Note: the PDK is modified. The flow below ran on IHP SG13G2 with a modified .lib file, in which the cells' delays, pin capacitances and power were randomly rescaled. The results are therefore not those of the original IHP SG13G2. The other PDK files (.lef, .gds, wire RC) are unchanged.

--- src/rtl/lc3b_types.sv ---
// Shared LC-3b data-port types and the state encoding of the line responder.
package lc3b_types;

  typedef logic [15:0]  lc3b_word;
  typedef logic [127:0] lc3b_c_line;
  typedef logic [11:0]  lc3b_c_tag;
  typedef logic [2:0]   lc3b_c_offset;
  typedef logic [1:0]   lc3b_mem_wmask;

  typedef enum logic [1:0] {
    ST_IDLE,
    ST_RESPOND,
    ST_WRITEBACK,
    ST_FILL
  } dmem_resp_state_t;

endpackage

--- src/rtl/dmem_line_responder_if.sv ---
// Word-request port between the MEM-stage access control (master) and the line responder (slave).
interface dmem_line_responder_if;
  import lc3b_types::*;

  logic          mem_read;
  logic          mem_write;
  lc3b_mem_wmask mem_byte_enable;
  lc3b_word      mem_address;
  lc3b_word      mem_wdata;
  lc3b_word      mem_rdata;
  logic          mem_resp;

  modport master (
    output mem_read, mem_write, mem_byte_enable, mem_address, mem_wdata,
    input  mem_rdata, mem_resp
  );

  modport slave (
    input  mem_read, mem_write, mem_byte_enable, mem_address, mem_wdata,
    output mem_rdata, mem_resp
  );

endinterface

--- src/rtl/dmem_line_datapath.sv ---
// Single write-back line buffer: tag/valid/dirty state, word select and byte-masked merge.
module dmem_line_datapath #(
  parameter int TAG_W = 12,
  parameter int IDX_W = 3
) (
  input  logic                     clk,
  input  logic                     rst,
  input  logic [TAG_W-1:0]         req_tag,
  input  logic [IDX_W-1:0]         req_idx,
  input  logic [15:0]              wdata,
  input  logic [1:0]               byte_enable,
  input  logic                     merge_en,
  input  logic                     clear_dirty,
  input  logic                     fill_load,
  input  logic [TAG_W-1:0]         fill_tag,
  input  logic [(16 << IDX_W)-1:0] fill_line,
  output logic                     line_valid,
  output logic                     line_dirty,
  output logic [TAG_W-1:0]         line_tag,
  output logic [(16 << IDX_W)-1:0] line_data,
  output logic                     hit,
  output logic [15:0]              sel_word
);

  localparam int LINE_W = 16 << IDX_W;

  logic [IDX_W+3:0]  word_base;
  logic [IDX_W+3:0]  high_byte_base;
  logic [LINE_W-1:0] merged_line;

  assign word_base      = {req_idx, 4'b0000};
  assign high_byte_base = {req_idx, 4'b1000};
  assign hit            = line_valid && (line_tag == req_tag);
  assign sel_word       = line_data[word_base +: 16];

  always_comb begin
    merged_line = line_data;
    if (byte_enable[0]) merged_line[word_base +: 8]      = wdata[7:0];
    if (byte_enable[1]) merged_line[high_byte_base +: 8] = wdata[15:8];
  end

  // A fill always wins: the FSM never merges and fills in the same cycle.
  always_ff @(posedge clk) begin
    if (rst) begin
      line_valid <= 1'b0;
      line_dirty <= 1'b0;
      line_tag   <= '0;
      line_data  <= '0;
    end else if (fill_load) begin
      line_valid <= 1'b1;
      line_dirty <= 1'b0;
      line_tag   <= fill_tag;
      line_data  <= fill_line;
    end else begin
      if (clear_dirty) line_dirty <= 1'b0;
      if (merge_en && (byte_enable != 2'b00)) begin
        line_data  <= merged_line;
        line_dirty <= 1'b1;
      end
    end
  end

endmodule

--- src/rtl/dmem_line_responder.sv ---
// LC-3b data-port responder backed by one write-back line buffer in front of pmem.
// Define DMEM_HIT_FASTPATH_EN to answer IDLE hits combinationally (0-cycle hit latency).
module dmem_line_responder
  import lc3b_types::*;
#(
  parameter int ADDR_WIDTH  = 16,
  parameter int OFFSET_BITS = 4
) (
  input  logic                           clk,
  input  logic                           rst,
  dmem_line_responder_if.slave           mem,
  output logic                           pmem_read,
  output logic                           pmem_write,
  output logic [ADDR_WIDTH-1:0]          pmem_address,
  output logic [(8 << OFFSET_BITS)-1:0]  pmem_wdata,
  input  logic [(8 << OFFSET_BITS)-1:0]  pmem_rdata,
  input  logic                           pmem_resp
);

  localparam int TAG_W = ADDR_WIDTH - OFFSET_BITS;
  localparam int IDX_W = OFFSET_BITS - 1;

  dmem_resp_state_t state, next_state;

  logic [TAG_W-1:0]              req_tag;
  logic [TAG_W-1:0]              miss_tag;
  logic [TAG_W-1:0]              line_tag;
  logic [IDX_W-1:0]              req_idx;
  logic [(8 << OFFSET_BITS)-1:0] line_data;
  logic [15:0]                   sel_word;
  logic                          line_valid;
  logic                          line_dirty;
  logic                          hit;
  logic                          request;
  logic                          merge_en;
  logic                          clear_dirty;
  logic                          fill_load;
  logic                          capture_miss;
  logic                          addr_lsb_unused;

  assign req_tag         = mem.mem_address[ADDR_WIDTH-1:OFFSET_BITS];
  assign req_idx         = mem.mem_address[OFFSET_BITS-1:1];
  assign addr_lsb_unused = mem.mem_address[0];
  assign request         = mem.mem_read | mem.mem_write;
  assign pmem_wdata      = line_data;

  dmem_line_datapath #(
    .TAG_W (TAG_W),
    .IDX_W (IDX_W)
  ) u_datapath (
    .clk         (clk),
    .rst         (rst),
    .req_tag     (req_tag),
    .req_idx     (req_idx),
    .wdata       (mem.mem_wdata),
    .byte_enable (mem.mem_byte_enable),
    .merge_en    (merge_en),
    .clear_dirty (clear_dirty),
    .fill_load   (fill_load),
    .fill_tag    (miss_tag),
    .fill_line   (pmem_rdata),
    .line_valid  (line_valid),
    .line_dirty  (line_dirty),
    .line_tag    (line_tag),
    .line_data   (line_data),
    .hit         (hit),
    .sel_word    (sel_word)
  );

  // The miss tag is latched so the fill completes even if the request is dropped.
  always_ff @(posedge clk) begin
    if (rst) begin
      state    <= ST_IDLE;
      miss_tag <= '0;
    end else begin
      state <= next_state;
      if (capture_miss) miss_tag <= req_tag;
    end
  end

  always_comb begin
    next_state    = state;
    mem.mem_resp  = 1'b0;
    mem.mem_rdata = '0;
    pmem_read     = 1'b0;
    pmem_write    = 1'b0;
    pmem_address  = '0;
    merge_en      = 1'b0;
    clear_dirty   = 1'b0;
    fill_load     = 1'b0;
    capture_miss  = 1'b0;

    unique case (state)
      ST_IDLE: begin
        if (request) begin
          if (hit) begin
`ifdef DMEM_HIT_FASTPATH_EN
            mem.mem_resp = 1'b1;
            merge_en     = mem.mem_write;
`else
            next_state   = ST_RESPOND;
`endif
          end else begin
            capture_miss = 1'b1;
            next_state   = (line_valid && line_dirty) ? ST_WRITEBACK : ST_FILL;
          end
        end
      end
      ST_RESPOND: begin
        mem.mem_resp = 1'b1;
        merge_en     = mem.mem_write;
        next_state   = ST_IDLE;
      end
      ST_WRITEBACK: begin
        pmem_write   = 1'b1;
        pmem_address = {line_tag, {OFFSET_BITS{1'b0}}};
        if (pmem_resp) begin
          clear_dirty = 1'b1;
          next_state  = ST_FILL;
        end
      end
      ST_FILL: begin
        pmem_read    = 1'b1;
        pmem_address = {miss_tag, {OFFSET_BITS{1'b0}}};
        if (pmem_resp) begin
          fill_load  = 1'b1;
          next_state = ST_IDLE;
        end
      end
      default: next_state = ST_IDLE;
    endcase

    // Read data is only meaningful alongside the response pulse.
    if (mem.mem_resp) mem.mem_rdata = sel_word;
  end

endmodule

--- src/flat_wrapper.sv ---
// flat-port wrapper written by rule: the top's interface ports become plain ports
module dmem_line_responder_flat import lc3b_types::*;
#(
  parameter int ADDR_WIDTH  = 16,
  parameter int OFFSET_BITS = 4
)
  (clk, rst, pmem_read, pmem_write, pmem_address, pmem_wdata, pmem_rdata, pmem_resp, mem_mem_read, mem_mem_write, mem_mem_byte_enable, mem_mem_address, mem_mem_wdata, mem_mem_rdata, mem_mem_resp);
  dmem_line_responder_if mem_i ();
  input  logic clk;
  input  logic rst;
  output logic pmem_read;
  output logic pmem_write;
  output logic [ADDR_WIDTH-1:0] pmem_address;
  output logic [(8 << OFFSET_BITS)-1:0] pmem_wdata;
  input  logic [(8 << OFFSET_BITS)-1:0] pmem_rdata;
  input  logic pmem_resp;
  input wire logic [$bits(mem_i.mem_read)-1:0] mem_mem_read;
  input wire logic [$bits(mem_i.mem_write)-1:0] mem_mem_write;
  input wire logic [$bits(mem_i.mem_byte_enable)-1:0] mem_mem_byte_enable;
  input wire logic [$bits(mem_i.mem_address)-1:0] mem_mem_address;
  input wire logic [$bits(mem_i.mem_wdata)-1:0] mem_mem_wdata;
  output wire logic [$bits(mem_i.mem_rdata)-1:0] mem_mem_rdata;
  output wire logic [$bits(mem_i.mem_resp)-1:0] mem_mem_resp;
  assign mem_i.mem_read = mem_mem_read;
  assign mem_i.mem_write = mem_mem_write;
  assign mem_i.mem_byte_enable = mem_mem_byte_enable;
  assign mem_i.mem_address = mem_mem_address;
  assign mem_i.mem_wdata = mem_mem_wdata;
  assign mem_mem_rdata = mem_i.mem_rdata;
  assign mem_mem_resp = mem_i.mem_resp;
  dmem_line_responder #(.ADDR_WIDTH(ADDR_WIDTH), .OFFSET_BITS(OFFSET_BITS)) u_core (.clk(clk), .rst(rst), .mem(mem_i), .pmem_read(pmem_read), .pmem_write(pmem_write), .pmem_address(pmem_address), .pmem_wdata(pmem_wdata), .pmem_rdata(pmem_rdata), .pmem_resp(pmem_resp));
endmodule
--- config.mk ---
export PLATFORM = ihp-sg13g2
export DESIGN_NAME = dmem_line_responder_flat
export DESIGN_NICKNAME = d
export VERILOG_FILES = /design/src/rtl/lc3b_types.sv /design/src/rtl/dmem_line_responder_if.sv /design/src/rtl/dmem_line_datapath.sv /design/src/rtl/dmem_line_responder.sv /design/src/flat_wrapper.sv
export SDC_FILE = /design/constraint.sdc
export NUM_CORES = 1
export LEC_CHECK = 0
export BUFFER_PORTS_ARGS = -buffer_cell sg13g2_buf_4
export CORE_UTILIZATION = 54
export CTS_BUF_LIST = sg13g2_buf_4 sg13g2_buf_8
export DETAILED_ROUTE_END_ITERATION = 8
export LIB_FILES = /design/modified/sg13g2_stdcell_typ_1p20V_25C.lib
export PLACE_DENSITY = 0.95
export SKIP_CTS_REPAIR_TIMING = 1
export SLEW_MARGIN = 30
export SYNTH_ARGS = -nofsm -noshare
export SYNTH_HDL_FRONTEND = slang
export SYNTH_HIERARCHICAL = 1
export SYNTH_SLANG_ARGS = --single-unit
--- constraint.sdc ---
create_clock -name clk -period 2.58 [get_ports clk]
set_clock_uncertainty 0.2 [all_clocks]
set_input_delay 0 -clock clk [delete_from_list [all_inputs] [get_ports clk]]
set_output_delay 0 -clock clk [all_outputs]
set_load 0.1 [all_outputs]
--- ihp-sg13g2_excerpts/config.mk ---
# From ihp-sg13g2/config.mk (excerpt)
# The design's config.mk overrides what is set with ?=.
export DONT_USE_CELLS += \
sg13g2_lgcp_1 \
sg13g2_sighold \
sg13g2_slgcp_1 \
sg13g2_dfrbp_2
export IO_PLACER_V ?= Metal2
export IO_PLACER_H ?= Metal3
export MIN_ROUTING_LAYER    ?= Metal2
export MAX_ROUTING_LAYER    ?= Metal5
--- ihp-sg13g2_excerpts/tech.lef ---
# From ihp-sg13g2/lef/sg13g2_tech.lef (excerpt)
LAYER Metal1
  TYPE ROUTING ;
  DIRECTION HORIZONTAL ;
  PITCH 0.42 ;
  WIDTH 0.16 ;
END Metal1
LAYER Metal2
  TYPE ROUTING ;
  DIRECTION VERTICAL ;
  PITCH 0.48 ;
  WIDTH 0.20 ;
END Metal2
LAYER Metal3
  TYPE ROUTING ;
  DIRECTION HORIZONTAL ;
  PITCH 0.42 ;
  WIDTH 0.20 ;
END Metal3
LAYER Metal4
  TYPE ROUTING ;
  DIRECTION VERTICAL ;
  PITCH 0.48 ;
  WIDTH 0.20 ;
END Metal4
LAYER Metal5
  TYPE ROUTING ;
  DIRECTION HORIZONTAL ;
  PITCH 0.42 ;
  WIDTH 0.20 ;
END Metal5
# From ihp-sg13g2/lef/sg13g2_stdcell.lef (excerpt)
SITE CoreSite
  CLASS CORE ;
  SIZE 0.48 BY 3.78 ;
END CoreSite
--- ihp-sg13g2_excerpts/setRC.tcl ---
# From ihp-sg13g2/setRC.tcl (excerpt)
# kohm/um and pF/um, for estimates until the routed wires are extracted.
set_layer_rc -layer Metal2 -resistance 2.53519E-03 -capacitance 1.69121E-04
set_layer_rc -layer Metal3 -resistance 1.54329E-03 -capacitance 1.82832E-04
set_layer_rc -layer Metal4 -resistance 6.31424E-04 -capacitance 1.66454E-04
set_layer_rc -layer Metal5 -resistance 6.84051E-04 -capacitance 8.57431E-05
set_wire_rc -signal -resistance 2.07259E-03 -capacitance 1.73072E-04
set_wire_rc -clock -resistance 2.48603E-03 -capacitance 1.44812E-04
--- ihp-sg13g2_excerpts/modified/cells.lib ---
/* Modified .lib (not the original IHP SG13G2 values) */
/* Excerpt of the modified library that the flow read. Cells: for some kinds of gate, the type with
   the most total area after synthesis of the first run. It also covers part of the worst setup path
   after layout of the first run. Delay tables are given for some arcs of that path, cut to the rows
   and columns near its slews and loads. Of an arc's conditions, only those that set its delay on
   the path are kept. The other tables are samples, cut to their first index points. Other cells,
   attributes and tables are omitted. */
/* /design/modified/sg13g2_stdcell_typ_1p20V_25C.lib (modified) */
library (sg13g2_stdcell_typ_1p20V_25C) {
  delay_model : table_lookup;
  capacitive_load_unit (1,pf);
  leakage_power_unit : "1pW";
  time_unit : "1ns";
  voltage_unit : "1V";
  nom_voltage : 1.2;
  power_lut_template (POWER_7x7ds1) {
    variable_1 : input_transition_time;
    variable_2 : total_output_net_capacitance;
  }
  lu_table_template (TIMING_DELAY_7x7ds1) {
    variable_1 : input_net_transition;
    variable_2 : total_output_net_capacitance;
  }
  power_lut_template (passive_POWER_7x1ds1) {
    variable_1 : input_transition_time;
  }
  cell (sg13g2_a21oi_1) {
    area : 9.072;
    pin (Y) {
      direction : "output";
      function : "!((A1*A2)+B1)";
      timing () {
        related_pin : "B1";
        timing_sense : negative_unate;
        timing_type : combinational;
        when : "(A1 * !A2)";
        cell_rise (TIMING_DELAY_7x7ds1) {
          index_1 ("0.0966, 0.174");
          index_2 ("0.001, 0.0234, 0.039");
          values ( \
            "0.0907722, 0.270661, 0.38601", \
            "0.11184, 0.313338, 0.42989" \
          );
        }
      }
    }
    pin (A1) {
      direction : "input";
      capacitance : 0.00280295;
    }
    pin (A2) {
      direction : "input";
      capacitance : 0.00283603;
    }
    pin (B1) {
      direction : "input";
      capacitance : 0.00267681;
    }
  }
  cell (sg13g2_a22oi_1) {
    area : 10.8486;
    cell_leakage_power : 188.856;
    pin (Y) {
      direction : "output";
      function : "!((A1*A2)+(B1*B2))";
      internal_power () {
        related_pin : "B2";
        rise_power (POWER_7x7ds1) {
          index_1 ("0.0186, 0.0966");
          index_2 ("0.001, 0.0234");
          values ( \
            "0.0015775, 0.00172646", \
            "0.00141607, 0.00158862" \
          );
        }
      }
    }
    pin (A1) {
      direction : "input";
      capacitance : 0.00288636;
    }
    pin (A2) {
      direction : "input";
      capacitance : 0.00287899;
    }
    pin (B1) {
      direction : "input";
      capacitance : 0.00282522;
    }
    pin (B2) {
      direction : "input";
      capacitance : 0.00280431;
    }
  }
  cell (sg13g2_and2_1) {
    area : 9.072;
    cell_leakage_power : 185.774;
    pin (X) {
      direction : "output";
      function : "(A*B)";
      timing () {
        related_pin : "B";
        timing_sense : positive_unate;
        timing_type : combinational;
        cell_rise (TIMING_DELAY_7x7ds1) {
          index_1 ("0.0186, 0.0966");
          index_2 ("0.0234, 0.039, 0.0648");
          values ( \
            "0.156472, 0.205293, 0.285503", \
            "0.191984, 0.240867, 0.32111" \
          );
        }
      }
    }
    pin (A) {
      direction : "input";
      capacitance : 0.00279682;
    }
    pin (B) {
      direction : "input";
      capacitance : 0.00278973;
    }
  }
  cell (sg13g2_buf_2) {
    area : 9.072;
    pin (X) {
      direction : "output";
      function : "A";
      timing () {
        related_pin : "A";
        timing_sense : positive_unate;
        timing_type : combinational;
        cell_rise (TIMING_DELAY_7x7ds1) {
          index_1 ("0.6408, 1.263, 2.5074");
          index_2 ("0.001, 0.0468, 0.078");
          values ( \
            "0.275284, 0.394216, 0.452604", \
            "0.364543, 0.504793, 0.564321", \
            "0.485972, 0.658162, 0.723793" \
          );
        }
      }
    }
    pin (A) {
      direction : "input";
      capacitance : 0.00235733;
    }
  }
  cell (sg13g2_buf_8) {
    area : 23.5872;
    cell_leakage_power : 928.205;
    pin (X) {
      direction : "output";
      function : "A";
    }
    pin (A) {
      direction : "input";
      capacitance : 0.0077092;
    }
  }
  cell (sg13g2_dfrbpq_1) {
    area : 48.9888;
    cell_leakage_power : 505.411;
    pin (Q) {
      direction : "output";
      function : "IQ";
      timing () {
        related_pin : "CLK";
        timing_sense : non_unate;
        timing_type : rising_edge;
        cell_rise (TIMING_DELAY_7x7ds1) {
          index_1 ("0.0186, 0.0966, 0.174");
          index_2 ("0.039, 0.0648");
          values ( \
            "0.384064, 0.488276", \
            "0.439544, 0.543237", \
            "0.476573, 0.580249" \
          );
        }
      }
    }
    pin (CLK) {
      direction : "input";
      capacitance : 0.00238192;
      internal_power () {
        rise_power (passive_POWER_7x1ds1) {
          index_1 ("0.0186, 0.0966");
          values ( \
            "0.00618621, 0.00596988" \
          );
        }
      }
    }
    pin (D) {
      direction : "input";
      capacitance : 0.00122087;
    }
    pin (RESET_B) {
      direction : "input";
      capacitance : 0.00437453;
    }
    ff (IQ,IQN) {
      clear : "RESET_B'";
      clocked_on : "CLK";
      next_state : "D";
    }
  }
  cell (sg13g2_inv_1) {
    area : 5.4432;
    cell_leakage_power : 52.2927;
    pin (Y) {
      direction : "output";
      function : "!(A)";
    }
    pin (A) {
      direction : "input";
      capacitance : 0.00295347;
    }
  }
  cell (sg13g2_inv_4) {
    area : 10.8864;
    pin (Y) {
      direction : "output";
      function : "!(A)";
      timing () {
        related_pin : "A";
        timing_sense : negative_unate;
        timing_type : combinational;
        cell_fall (TIMING_DELAY_7x7ds1) {
          index_1 ("0.174, 0.3294, 0.6408");
          index_2 ("0.001, 0.0936");
          values ( \
            "0.0507161, 0.192566", \
            "0.0633156, 0.257118", \
            "0.0803797, 0.352251" \
          );
        }
      }
    }
    pin (A) {
      direction : "input";
      capacitance : 0.0115577;
    }
  }
  cell (sg13g2_mux4_1) {
    area : 38.1024;
    cell_leakage_power : 358.031;
    pin (X) {
      direction : "output";
      function : "(A0*(!S0*!S1))+(A1*(S0*!S1))+(A2*(!S0*S1))+(A3*(S0*S1))";
      timing () {
        related_pin : "A0";
        timing_sense : positive_unate;
        timing_type : combinational;
        cell_rise (TIMING_DELAY_7x7ds1) {
          index_1 ("0.0186, 0.0966");
          index_2 ("0.001, 0.0234, 0.039");
          values ( \
            "0.114119, 0.180255, 0.217578", \
            "0.14147, 0.207718, 0.245055" \
          );
        }
      }
      internal_power () {
        related_pin : "S1";
        rise_power (POWER_7x7ds1) {
          index_1 ("0.0186, 0.0966, 0.174");
          index_2 ("0.001, 0.0234, 0.039");
          values ( \
            "0.00483371, 0.00502819, 0.00505789", \
            "0.00502442, 0.00525998, 0.00527545", \
            "0.00520118, 0.00537935, 0.00542615" \
          );
        }
      }
    }
    pin (A0) {
      direction : "input";
      capacitance : 0.00300499;
    }
    pin (A1) {
      direction : "input";
      capacitance : 0.00298052;
    }
    pin (A2) {
      direction : "input";
      capacitance : 0.00300353;
    }
    pin (A3) {
      direction : "input";
      capacitance : 0.00307023;
    }
    pin (S0) {
      direction : "input";
      capacitance : 0.00890868;
    }
    pin (S1) {
      direction : "input";
      capacitance : 0.00541949;
    }
  }
  cell (sg13g2_nand2_1) {
    area : 7.2576;
    cell_leakage_power : 72.3086;
    pin (Y) {
      direction : "output";
      function : "!(A*B)";
      timing () {
        related_pin : "A";
        timing_sense : negative_unate;
        timing_type : combinational;
        cell_fall (TIMING_DELAY_7x7ds1) {
          index_1 ("0.174, 0.3294");
          index_2 ("0.001, 0.0234, 0.039");
          values ( \
            "0.0947127, 0.289725, 0.389074", \
            "0.120001, 0.370303, 0.486852" \
          );
        }
      }
    }
    pin (A) {
      direction : "input";
      capacitance : 0.0034054;
    }
    pin (B) {
      direction : "input";
      capacitance : 0.00351418;
    }
  }
  cell (sg13g2_nor2_2) {
    area : 10.8864;
    pin (Y) {
      direction : "output";
      function : "!(A+B)";
      timing () {
        related_pin : "B";
        timing_sense : negative_unate;
        timing_type : combinational;
        cell_rise (TIMING_DELAY_7x7ds1) {
          index_1 ("0.0186, 0.0966");
          index_2 ("0.001, 0.0234, 0.039");
          values ( \
            "0.0335458, 0.107263, 0.156573", \
            "0.0557117, 0.143901, 0.194319" \
          );
        }
      }
    }
    pin (A) {
      direction : "input";
      capacitance : 0.00580332;
    }
    pin (B) {
      direction : "input";
      capacitance : 0.00560432;
    }
  }
  cell (sg13g2_nor2b_1) {
    area : 9.072;
    cell_leakage_power : 112.022;
    pin (Y) {
      direction : "output";
      function : "!(A+!B_N)";
    }
    pin (A) {
      direction : "input";
      capacitance : 0.00292348;
    }
    pin (B_N) {
      direction : "input";
      capacitance : 0.00226593;
    }
  }
  cell (sg13g2_o21ai_1) {
    area : 9.072;
    cell_leakage_power : 155.767;
    pin (Y) {
      direction : "output";
      function : "!((A1+A2)*B1)";
      timing () {
        related_pin : "A2";
        timing_sense : negative_unate;
        timing_type : combinational;
        cell_fall (TIMING_DELAY_7x7ds1) {
          index_1 ("0.0966, 0.174, 0.3294");
          index_2 ("0.001, 0.0234");
          values ( \
            "0.0750787, 0.202489", \
            "0.0903256, 0.237182", \
            "0.108362, 0.293051" \
          );
        }
      }
    }
    pin (A1) {
      direction : "input";
      capacitance : 0.00330412;
    }
    pin (A2) {
      direction : "input";
      capacitance : 0.00327379;
    }
    pin (B1) {
      direction : "input";
      capacitance : 0.00314544;
    }
  }
  cell (sg13g2_or2_1) {
    area : 9.072;
    cell_leakage_power : 75.8307;
    pin (X) {
      direction : "output";
      function : "(A+B)";
      timing () {
        related_pin : "A";
        timing_sense : positive_unate;
        timing_type : combinational;
        cell_rise (TIMING_DELAY_7x7ds1) {
          index_1 ("0.0186, 0.0966");
          index_2 ("0.001, 0.0234, 0.039");
          values ( \
            "0.0665127, 0.144362, 0.195613", \
            "0.110366, 0.188833, 0.240147" \
          );
        }
      }
    }
    pin (A) {
      direction : "input";
      capacitance : 0.00219719;
    }
    pin (B) {
      direction : "input";
      capacitance : 0.00204444;
    }
  }
  cell (sg13g2_tiehi) {
    area : 7.2576;
    cell_leakage_power : 39.4849;
    pin (L_HI) {
      direction : "output";
      function : "1";
    }
  }
  cell (sg13g2_xnor2_1) {
    area : 14.5152;
    cell_leakage_power : 140.232;
    pin (Y) {
      direction : "output";
      function : "!(A^B)";
      timing () {
        related_pin : "A";
        timing_sense : non_unate;
        timing_type : combinational;
        cell_rise (TIMING_DELAY_7x7ds1) {
          index_1 ("0.0186, 0.0966, 0.174");
          index_2 ("0.001, 0.0234");
          values ( \
            "0.0505884, 0.173366", \
            "0.0762022, 0.203282", \
            "0.0921139, 0.229121" \
          );
        }
      }
    }
    pin (A) {
      direction : "input";
      capacitance : 0.00562179;
    }
    pin (B) {
      direction : "input";
      capacitance : 0.00508831;
    }
  }
}
(results with the modified .lib)
---- Cells and area after synthesis of the first run, for the excerpt's cell types ----
instances and area
  library cell      count  area of all instances (um2)
  dfrbpq_1          156    7642.3
  a22oi_1           129    1399.5
  mux4_1            32     1219.3
  a21oi_1           124    1124.9
  o21ai_1           116    1052.4
  buf_8             27     636.9
  and2_1            53     480.8
  nand2_1           52     377.4
  nor2b_1           30     272.2
  buf_2             28     254.0
  xnor2_1           7      101.6
  or2_1             3      27.2
  inv_1             4      21.8
  nor2_2            2      21.8
  tiehi             2      14.5
  inv_4             1      10.9
  other types (21)  190    2402.3
  total             956    17059.6

---- Slew, load and delay along the final worst setup path of the first run ----
With extracted wires. A load is pins plus wire; the timer also models wire resistance, so a delay can differ from the table's value at that load.
start of the path
  path type ............................... flip-flop to flip-flop
  launch clock arrival .................... 0.4393 ns
arc by arc
  library cell  timing arc  transitions  wire delay to the input (ns)  slew at the input (ns)  fanout  output load (pF)  arc delay (ns)  output arrival (ns)
  dfrbpq_1      CLK->Q      rise->rise   0.0000                        0.0366                  6       0.0402            0.4016          0.8409
  inv_4         A->Y        rise->fall   0.0002                        0.2435                  2       0.0110            0.0742          0.9154
  nor2_2        B->Y        fall->rise   0.0001                        0.0566                  2       0.0096            0.0754          0.9909
  and2_1        B->X        rise->rise   0.0001                        0.0708                  6       0.0444            0.2453          1.2363
  nand2_1       A->Y        rise->fall   0.0009                        0.2086                  3       0.0228            0.3014          1.5385
  o21ai_1       A1->Y       fall->rise   0.0002                        0.2484                  6       0.0518            0.6070          2.1456
  buf_2         A->X        rise->rise   0.0026                        0.6479                  8       0.0468            0.3948          2.5430
  o21ai_1       A2->Y       rise->fall   0.0002                        0.1517                  1       0.0150            0.1739          2.7171
  a21oi_1       B1->Y       fall->rise   0.0003                        0.1674                  1       0.0066            0.1601          2.8776
end of the path
  arrival ................................. 2.8777 ns
  data required time ...................... 2.6162 ns
  setup slack ............................. -0.2615 ns

(results with the modified .lib)
==> results of run 1 <==
==> worst reg2reg max path, delay by kind of cell (launching register included) <==
kind	cells	stage delay, ns
AO/OA/AOI/OAI	3	0.94
AND/OR/NAND/NOR	3	0.63
buffers and inverters	2	0.47
flip-flops	1	0.40
==> per-stage QoR <==
step | hold slack [ns] | setup slack [ns]
2_1_floorplan | -0.0724 | 0.435
3_3_place_gp | 0.0633 | 0.272
3_5_place_dp | 0.0638 | 0.203
4_1_cts | -0.398 | 0.0694
5_1_grt | 0.0486 | -0.299
6_report | 0.0932 | -0.261
==> how the worst max path moves through the flow <==
stage	end	slack [ns]	depth (start not counted)
floorplan	u_core/u_datapath/line_data[102]	0.43	11
global placement	u_core/u_datapath/line_data[0]	0.27	8
detailed placement	u_core/u_datapath/line_data[49]	0.20	8
CTS	u_core/u_datapath/line_data[113]	0.07	8
global route	u_core/u_datapath/line_data[126]	-0.30	8
finish	u_core/u_datapath/line_data[126]	-0.26	8
==> state kept, by name (all words and copies together), names as in the netlist <==
signal,flops
u_core/u_datapath/line_tag,12
u_core/miss_tag,12
u_core/state,2
u_core/u_datapath/line_valid,1
u_core/u_datapath/line_data,128
u_core/u_datapath/line_dirty,1
==> cells in the final DEF, fill, tap and decap left out, types with 2 or more instances in the layout <==
cell | netlist | layout
nand2b_1 | 3 | 3
xnor2_1 | 7 | 7
nor2_2 | 2 | 2
nand2_1 | 52 | 52
buf_4 | 16 | 324
buf_8 | 27 | 54
mux2_1 | 28 | 28
nand3_1 | 4 | 4
nand3b_1 | 4 | 4
nand2_2 | 3 | 3
xor2_1 | 6 | 6
mux4_1 | 32 | 32
nor2b_1 | 30 | 30
o21ai_1 | 116 | 116
inv_1 | 4 | 8
buf_1 | 44 | 123
nor4_1 | 2 | 2
nand4_1 | 3 | 3
dfrbpq_1 | 156 | 156
and3_1 | 4 | 4
a21oi_2 | 6 | 6
tiehi | 2 | 156
and2_1 | 53 | 53
nor2_1 | 28 | 28
a21oi_1 | 124 | 124
buf_2 | 28 | 12
inv_2 | 2 | 2
or2_1 | 3 | 3
tielo | 1 | 4
a221oi_1 | 25 | 25
dlygate4sd3_1 | 0 | 184
a22oi_1 | 129 | 129
nor3_1 | 2 | 2
==> cell type report <==
class	instances	share of cell area [%]
Sequential cell	156	28.8
Tie cell	160	4.38
Multi-Input combinational cell	669	28.8
Clock inverter	4	0.0822
Timing Repair Buffer	648	33.3
Clock buffer	49	4.36
Inverter	7	0.178
==> cells in the mapped netlist (all sizes together) <==
library cell,n,area share (%)
nand4,3,0.19
and2,53,2.8
tiehi,2,0.085
xnor2,7,0.60
nand3b,4,0.30
nand2,55,2.4
mux4,32,7.1
nand2b,3,0.16
nand3,4,0.21
nor2b,31,1.7
dfrbpq,156,45
nor3,2,0.11
inv,7,0.28
or2,3,0.16
o21ai,116,6.2
and3,5,0.37
tielo,1,0.043
nor4,2,0.13
a22oi,129,8.2
a21o,1,0.074
a21oi,130,7.1
mux2,28,3.0
nor2,30,1.3
buf,121,10
a221oi,25,2.1
xor2,6,0.51
==> power by group <==
group          switching [mW]  total [mW]  internal [mW]
Combinational           0.883        1.40          0.522
Sequential             0.0931        2.01           1.92
Clock                   0.844        2.24           1.39
Total                    1.82        5.65           3.83
==> cell families after synthesis <==
| kind of cell | after synthesis |
|---|---|
| flip-flops | 156 |
| buffers and inverters | 128 |
| AND/OR/NAND/NOR | 195 |
| XOR/XNOR | 13 |
| AO/OA/AOI/OAI | 401 |
| other | 3 |
| multiplexers | 60 |
==> metal layers <==
| metal | track usage (%) | vias up | share of wire, % |
|---|---|---|---|
| Metal1 | - | 5011 | - |
| Metal2 | 41.4 | 6079 | 39 |
| Metal3 | 24.5 | 1830 | 39 |
| Metal4 | 2.21 | 194 | 20 |
| Metal5 | 0.295 | - | 1.9 |
==> flow_summary_export.csv, run 1 <==
group,metric,value,unit
run_status,status,"finished with violations",
run_status,violations,"max-fanout violations, negative setup slack",
timing,finalCritPeriodShare,110,%
cells_and_area,fillers,681,
setup_path,path_cells,"inv_4 > nor2_2 > and2_1 > nand2_1 > o21ai_1 > buf_2 > o21ai_1 > a21oi_1",
clock_network,cts.sink_count,156,
die,die_x,213,um
routing,vias,13114,
power,p_per_area,213,nW/um2
global_routing,antenna_found_initial,0,
yosys,muxShareOfSynthArea,10.1,%
power,irDropWorstVdd,0.00349,V
setup_path,crit_family,"compound AO/OA/AOI/OAI gates",
setup_path,crit_top_cell,"o21ai_1",
placement,dpl.cell_count,1445,
setup_path,crit_fanout,8,
global_routing,grt_usage,16.6,%
routing,metal3_length,30000,um
clock_network,clk_latency,0.45,ns
cells_and_area,register_area,7640,um2
die,core_area,30800,um2
cells_and_area,diodes,0,
routing,dr_wl_metal4,15800,um
timing,finalSetupViolations,48,
yosys,ys_seq_area_share,44.8,%
setup_path,timing.rr.start,"u_core/state[0]",
setup_path,crit_buf_inv,2,
timing,maxSlewHeadroom,71.2,%
yosys,synth_compound_area_share,23.7,%
placement,gp_congestion,0.525,
die,nWellTaps,0,
global_routing,overflow,0,
timing,drv_fanout,1,
cells_and_area,fin_nets,1858,
setup_path,crit_path_max_incr_delay,0.61,ns
yosys,synth_area_per_cell,17.8,um2
global_routing,grt_pass1_vias,10165,
power,power.leakage,643,nW
die,dieArea,45300,um2
clock_network,cts-root-buf,"buf_8",
routing,vias_per_cell,7.75,
clock_network,clk_pin_slew_worst_paths,0.04,ns
setup_path,critPathRequiredTime,2.62,ns
clock_network,cts_tree,"done",
yosys,synth_cell_types,37,
setup_path,cp-end-kind,"flip-flop",
setup_path,arrival,2.88,ns
routing,dr.first_iter.drc_count,1857,
timing,max_freq,352,MHz
timing,min_period,2.84,ns
clock_network,clockBufferDepth,3,
yosys,synth-simple-area-share,9.84,%
yosys,synth_comb_area_leader,"compound AO/OA/AOI/OAI gates",
min_path,min-delay-start,"mem_mem_address[1]",
clock_network,cts_buffers,49,
clock_network,htreeDepth,5,
cells_and_area,fin_cells,1693,
timing,tightest_slew,0.722,ns
min_path,min_path_cells,4,
global_routing,grt_pass1_wl,83600,um
placement,dpl.hpwl,43200,um
setup_path,crit_slowest_cell,"o21ai_1",
setup_path,r2r-end,"u_core/u_datapath/line_data[126]",
setup_path,critPathLaunch,"u_core/state[0]",
placement,place_area,22200,um2
cells_and_area,fin_area,26500,um2
yosys,syn_inst,956,
timing,final-max-slew-violation-count,0,
power,p_total,5.65,mW
die,die_y,213,um
setup_path,rrSetupSlack,-0.26,ns
cells_and_area,synthToLayoutAreaGrowth,55.3,%
cells_and_area,fin_util,86.0,%
min_path,holdPathEnd,"u_core/u_datapath/line_data[83]",
die,io_pins,330,
yosys,synth-xor-area-share,1.11,%
timing,final.setup.worst_slack,-0.261,ns
timing,tns,-3.99,ns
yosys,syn_area,17100,um2
setup_path,rr_worst_depth,8,
placement,port_buffers,324,
yosys,synth_seq_cells,156,
cells_and_area,drive_gt1_share,24.0,%
global_routing,grt_start_max_net_pins,17,
die,initial_core_util,55.4,%
routing,routed_wl,77500,um
die,rows,46,
setup_path,worstSetupStartpointType,"flip-flop",
routing,post_drt_wl_per_cell,45.8,um
flow_run,cap_violations,0,
cells_and_area,multi_input_area,7640,um2
routing,drtAntennaViolNets,0,
routing,wl_metal2,30200,um
min_path,hp-class,"input pin to flip-flop",
setup_path,critPathKind,"flip-flop to flip-flop",
routing,drc,0,
timing,finalHoldViolCount,0,
routing,firstDrtPassIters,8,
yosys,yosysWarnings,5,
(Power assumes the default switching activity.)
==> run 2: changes to the inputs <==
Settings changed: PLACE_DENSITY 0.95 to 0.84.
(results with the modified .lib)
==> run 2 against run 1 <==
The run still ends with max-fanout violations, negative setup slack unresolved. Utilization shrank 0.28 points. Routed wire length shrank 15%. Fmax grew 7.7%. First-iteration DRC count shrank 21%. Combinational power shrank 4%. Setup slack gained 0.20 ns. Global-route usage shrank 2.0 points. Hold slack lost 0.080 ns. Sequential share of layout area grew 0.095 points. Non-clock buffer count shrank 4.
==> flow_summary_export.csv, run 2 (synthesized netlist as in run 1, its figures left out) <==
group,metric,value,unit
min_path,min_path_cells,5,
routing,dr_wl_metal4,10200,um
clock_network,clk_pin_slew_worst_paths,0.04,ns
clock_network,clockBufferDepth,3,
global_routing,overflow,0,
power,p_total,5.52,mW
setup_path,crit_family,"buffers and inverters",
global_routing,grt_usage,14.6,%
timing,min_period,2.64,ns
routing,vias,11997,
global_routing,grt_pass1_vias,9485,
setup_path,timing.rr.start,"u_core/state[0]",
cells_and_area,final_common_cell,"buf_4",
routing,drtAntennaViolNets,0,
setup_path,rrSetupSlack,-0.06,ns
routing,vias_per_cell,7.10,
power,p_comb_share,24.3,%
placement,port_buffers,324,
setup_path,path_cells,"and3_1 > buf_8 > buf_1 > buf_1 > a22oi_1 > dlygate4sd3_1 > a21oi_1",
die,nWellTaps,0,
routing,firstDrtPassIters,5,
clock_network,cts.sink_count,156,
clock_network,cts_tree,"done",
cells_and_area,synthToLayoutAreaGrowth,54.7,%
routing,metal3_length,26600,um
clock_network,cts_buffers,49,
routing,drc,0,
power,sequentialPowerShare,36.3,%
setup_path,critPathRequiredTime,2.60,ns
placement,post-place-ws,0.115,ns
power,clkPwrFrac,39.4,%
run_status,status,"finished with violations",
power,irDropWorstVdd,0.0121,V
setup_path,crit_path_max_incr_delay,0.60,ns
setup_path,critPathKind,"flip-flop to flip-flop",
setup_path,cp-end-kind,"flip-flop",
cells_and_area,diodes,0,
timing,final-max-slew-violation-count,0,
power,intPower,3.82,mW
setup_path,rr_worst_depth,7,
setup_path,critPathLaunch,"u_core/state[0]",
timing,tightest_slew,0.569,ns
routing,routed_wl,66000,um
global_routing,grt_start_max_net_pins,17,
setup_path,crit_slowest_cell,"dlygate4sd3_1",
cells_and_area,fillers,858,
setup_path,arrival,2.65,ns
min_path,hp-class,"input pin to flip-flop",
timing,finalHoldViolCount,0,
clock_network,cts-root-buf,"buf_8",
cells_and_area,regMostFlops,"u_core/u_datapath/line_data",
timing,drv_fanout,1,
cells_and_area,largest_register_ff_count,128,
setup_path,r2r-end,"u_core/u_datapath/line_data[73]",
setup_path,crit_top_cell,"buf_1",
die,die_y,213,um
power,switching_share,30.7,%
global_routing,grt_pass1_wl,74200,um
power,p_switching,1.69,mW
die,initial_core_util,55.4,%
setup_path,crit_buf_inv,4,
die,die_x,213,um
placement,place_area,22200,um2
run_status,violations,"max-fanout violations, negative setup slack",
timing,finalSetupViolations,3,
timing,maxSlewHeadroom,77.3,%
cells_and_area,fin_area,26400,um2
timing,max_freq,379,MHz
cells_and_area,fin_nets,1854,
timing,final.setup.worst_slack,-0.0584,ns
routing,dr.first_iter.drc_count,1474,
routing,wl_metal2,28800,um
die,io_pins,330,
routing,post_drt_wl_per_cell,39.1,um
cells_and_area,reg_top3,"u_core/u_datapath/line_data x128, u_core/miss_tag x12, u_core/u_datapath/line_tag x12",
min_path,holdPathEnd,"u_core/u_datapath/line_data[9]",
cells_and_area,drive_gt1_share,23.8,%
setup_path,crit_fanout,8,
die,rows,46,
die,dieArea,45300,um2
cells_and_area,final_cell_mix,"buf_4, dlygate4sd3_1, dfrbpq_1, tiehi, a22oi_1",
clock_network,htreeDepth,5,
placement,dpl.hpwl,41500,um
power,p_per_area,209,nW/um2
placement,gp_congestion,0.546,
die,core_area,30800,um2
power,power.leakage,619,nW
setup_path,worstSetupStartpointType,"flip-flop",
global_routing,antenna_found_initial,0,
clock_network,clk_latency,0.43,ns
timing,finalCritPeriodShare,102,%
min_path,min-delay-start,"mem_mem_address[2]",
flow_run,cap_violations,0,
run 2: changes by cell type in the layout (fill, tap and decap cells not counted):
cell,change
buf_1,+4
buf_2,-3
buf_8,-1
dlygate4sd3_1,-4
run 2: how the worst max path moves through the flow:
stage | end | slack, ns | cells after the start
2_1_floorplan | u_core/u_datapath/line_data[102] | 0.43 | 11
3_3_place_gp | u_core/u_datapath/line_data[119] | 0.27 | 8
3_5_place_dp | u_core/u_datapath/line_data[37] | 0.12 | 8
4_1_cts | u_core/u_datapath/line_data[37] | 0.09 | 8
5_1_grt | u_core/u_datapath/line_data[73] | -0.16 | 7
6_report | u_core/u_datapath/line_data[73] | -0.06 | 7
run 2: stage by stage:
step / cells / setup TNS, ns / hold WS (ns) / utilization [%]
CTS: 1499 / 0 / -0.388 / 76.0
finish: 1689 / -0.0951 / 0.0134 / 85.7
global route: 1689 / -1.48 / 0.0352 / 85.7
detailed placement: 1446 / 0 / 0.0658 / 72.1
global placement: 1446 / 0 / 0.0633 / 72.1
floorplan: 1113 / 0 / -0.0724 / -
run 2: power groups by stage:
stage,sequential (mW),combinational [mW],clock [mW]
after floorplan,2.30,0.445,0
after global placement,2.01,1.07,0
after detailed placement,2.01,1.09,0
after CTS,1.99,1.09,2.11
after global routing,2.01,1.39,2.25
final,2.00,1.34,2.17
run 2: final cells by class:
type | count | area, um2 | area share, %
inverter | 7 | 47.2 | 0.179
tie | 160 | 1160 | 4.40
timing repair buffer | 644 | 8740 | 33.1
clock inverter | 4 | 21.8 | 0.0825
clock buffer | 49 | 1160 | 4.38
multi-input combinational | 669 | 7640 | 28.9
sequential | 156 | 7640 | 28.9
run 2: layer usage:
metal	track usage [%]	up-vias	part of all wire, %
Metal1	-	4999	-
Metal2	36.2	5679	44
Metal3	23.2	1257	40
Metal4	0.488	62	15
Metal5	0	-	0.58
run 2: worst reg2reg max path: stages, from the launching register on:
cell           delay [ns]
dfrbpq_1             0.34
and3_1               0.35
buf_8                0.22
buf_1                0.14
buf_1                0.27
a22oi_1              0.18
dlygate4sd3_1        0.60
a21oi_1              0.14
==> run 3: changes to the inputs <==
Clock period 2.58 ns to 2.6 ns, I/O delays scaled along.
(results with the modified .lib)
==> run 3 against run 2 <==
The run ends with negative hold slack, max-fanout violations, negative setup slack unresolved. Total power fell by 0.39%. Combinational power hardly changed. Via count up 0.61%. Largest power group unchanged.
==> flow_summary_export.csv, run 3 (synthesized netlist as in run 1, its figures left out) <==
group,metric,value,unit
run_status,status,"finished with violations",
run_status,violations,"negative hold slack, max-fanout violations, negative setup slack",
setup_path,crit_end,"u_core/u_datapath/line_data[17]",
die,initial_core_util,55.4,%
placement,dpl.hpwl,41200,um
power,irDropWorstVdd,0.00258,V
routing,drtAntennaViolNets,0,
die,core_area,30800,um2
power,switching_share,30.6,%
routing,post_drt_wl_per_cell,39.7,um
cells_and_area,reg_top3,"u_core/u_datapath/line_data x128, u_core/miss_tag x12, u_core/u_datapath/line_tag x12",
clock_network,clockBufferDepth,3,
setup_path,critPathLaunch,"u_core/state[0]",
power,clkPwrFrac,39.1,%
cells_and_area,diodes,0,
power,intPower,3.81,mW
cells_and_area,register_area,7640,um2
setup_path,arrival,2.70,ns
clock_network,cts.sink_count,156,
placement,place_area,22200,um2
global_routing,grtUsagemetal4,0.634,%
global_routing,grt_pass1_vias,9447,
routing,metal3_length,26800,um
cells_and_area,final_common_cell,"buf_4",
clock_network,clk_latency,0.43,ns
timing,finalSetupViolations,15,
cells_and_area,fin_area,26800,um2
die,rows,46,
timing,drv_fanout,1,
cells_and_area,fin_nets,1873,
die,die_x,213,um
cells_and_area,fillers,833,
placement,gp_congestion,0.548,
setup_path,cp-end-kind,"flip-flop",
setup_path,crit_fanout,8,
setup_path,critPathRequiredTime,2.59,ns
cells_and_area,multi_input_area,7640,um2
power,p_comb_share,24.7,%
setup_path,critPathKind,"flip-flop to flip-flop",
timing,tightest_slew,0.580,ns
routing,dr.first_iter.drc_count,1590,
placement,dpl.cell_count,1441,
timing,hold_slack,-0.000199,ns
cells_and_area,regMostFlops,"u_core/u_datapath/line_data",
power,p_switching,1.68,mW
cells_and_area,final_cell_mix,"buf_4, dlygate4sd3_1, dfrbpq_1, tiehi, a22oi_1",
clock_network,cts-root-buf,"buf_8",
setup_path,timing.rr.start,"u_core/state[0]",
placement,port_buffers,324,
clock_network,clk_pin_slew_worst_paths,0.04,ns
flow_run,cap_violations,0,
timing,final-max-slew-violation-count,0,
routing,vias_per_cell,7.07,
cells_and_area,fin_cells,1708,
routing,dr_wl_metal4,10100,um
global_routing,grt_start_max_net_pins,17,
die,die_y,213,um
min_path,hp-class,"input pin to flip-flop",
global_routing,grt_pass1_wl,72800,um
setup_path,worstSetupStartpointType,"flip-flop",
global_routing,grt.metal2_usage,34.7,%
cells_and_area,largest_register_ff_count,128,
global_routing,use_metal3,23.2,%
routing,drc,0,
global_routing,overflow,0,
timing,finalHoldViolCount,1,
power,power.leakage,616,nW
timing,finalCritPeriodShare,105,%
timing,max_freq,368,MHz
clock_network,htreeDepth,5,
timing,final.setup.worst_slack,-0.118,ns
routing,vias,12070,
clock_network,cts_buffers,49,
power,p_per_area,205,nW/um2
routing,routed_wl,67700,um
global_routing,gr-max-usage-layer,"Metal2",
die,io_pins,330,
setup_path,rr_worst_depth,8,
routing,firstDrtPassIters,5,
cells_and_area,drive_gt1_share,23.9,%
global_routing,antenna_found_initial,0,
global_routing,grt_usage,14.3,%
setup_path,rrSetupSlack,-0.12,ns
routing,wl_metal2,30400,um
power,sequentialPowerShare,36.2,%
placement,post-place-ws,0.132,ns
cells_and_area,synthToLayoutAreaGrowth,56.9,%
setup_path,r2r-end,"u_core/u_datapath/line_data[17]",
clock_network,cts_tree,"done",
timing,min_period,2.72,ns
die,nWellTaps,0,
die,dieArea,45300,um2
timing,maxSlewHeadroom,76.9,%
==> run 3: power by group through the flow <==
stage / Combinational (mW) / Sequential, mW / Clock, mW
final: 1.36 / 1.99 / 2.15
after global placement: 1.06 / 1.99 / 0
after global routing: 1.40 / 1.99 / 2.23
after detailed placement: 1.07 / 2.00 / 0
after floorplan: 0.442 / 2.28 / 0
after CTS: 1.08 / 1.98 / 2.08
==> run 3: layout make-up <==
type | instances | area share, %
Multi-Input combinational cell | 669 | 28.5
Clock buffer | 49 | 4.32
Tie cell | 160 | 4.34
Sequential cell | 156 | 28.5
Inverter | 7 | 0.176
Timing Repair Buffer | 663 | 34.0
Clock inverter | 4 | 0.0813
==> run 3: how the worst min path moves through the flow <==
stage,start,to,slack (ns),depth (start not counted)
after global placement,rst,u_core/u_datapath/line_tag[4],0.05,2
after global routing,mem_mem_byte_enable[1],u_core/u_datapath/line_data[58],-0.002,4
final,mem_mem_byte_enable[1],u_core/u_datapath/line_data[58],-0.0002,4
after detailed placement,rst,u_core/u_datapath/line_tag[4],0.06,2
after CTS,rst,u_core/u_datapath/line_tag[4],-0.40,2
after floorplan,pmem_resp,u_core/state[1],-0.07,1
==> run 3: critical path, cell delays in order, from the launching register on <==
cell,delay (ns)
dfrbpq_1,0.36
inv_4,0.06
nor2_2,0.11
and2_1,0.27
nand3_1,0.33
o21ai_1,0.52
buf_1,0.31
o21ai_1,0.11
a21oi_1,0.21
==> run 3: per-stage QoR <==
| stage | power, mW | TNS, ns | util [%] |
|---|---|---|---|
| after global routing | 5.63 | -2.68 | 87.0 |
| after detailed placement | 3.07 | 0 | 72.1 |
| after global placement | 3.05 | 0 | 72.1 |
| final | 5.50 | -0.489 | 87.0 |
| after floorplan | 2.73 | 0 | - |
| after CTS | 5.14 | 0 | 75.9 |
==> run 3: per-layer routing <==
| layer | up-vias | part of all wire, % |
|---|---|---|
| Metal1 | 5038 | - |
| Metal2 | 5675 | 45 |
| Metal3 | 1283 | 40 |
| Metal4 | 74 | 15 |
| Metal5 | - | 0.77 |
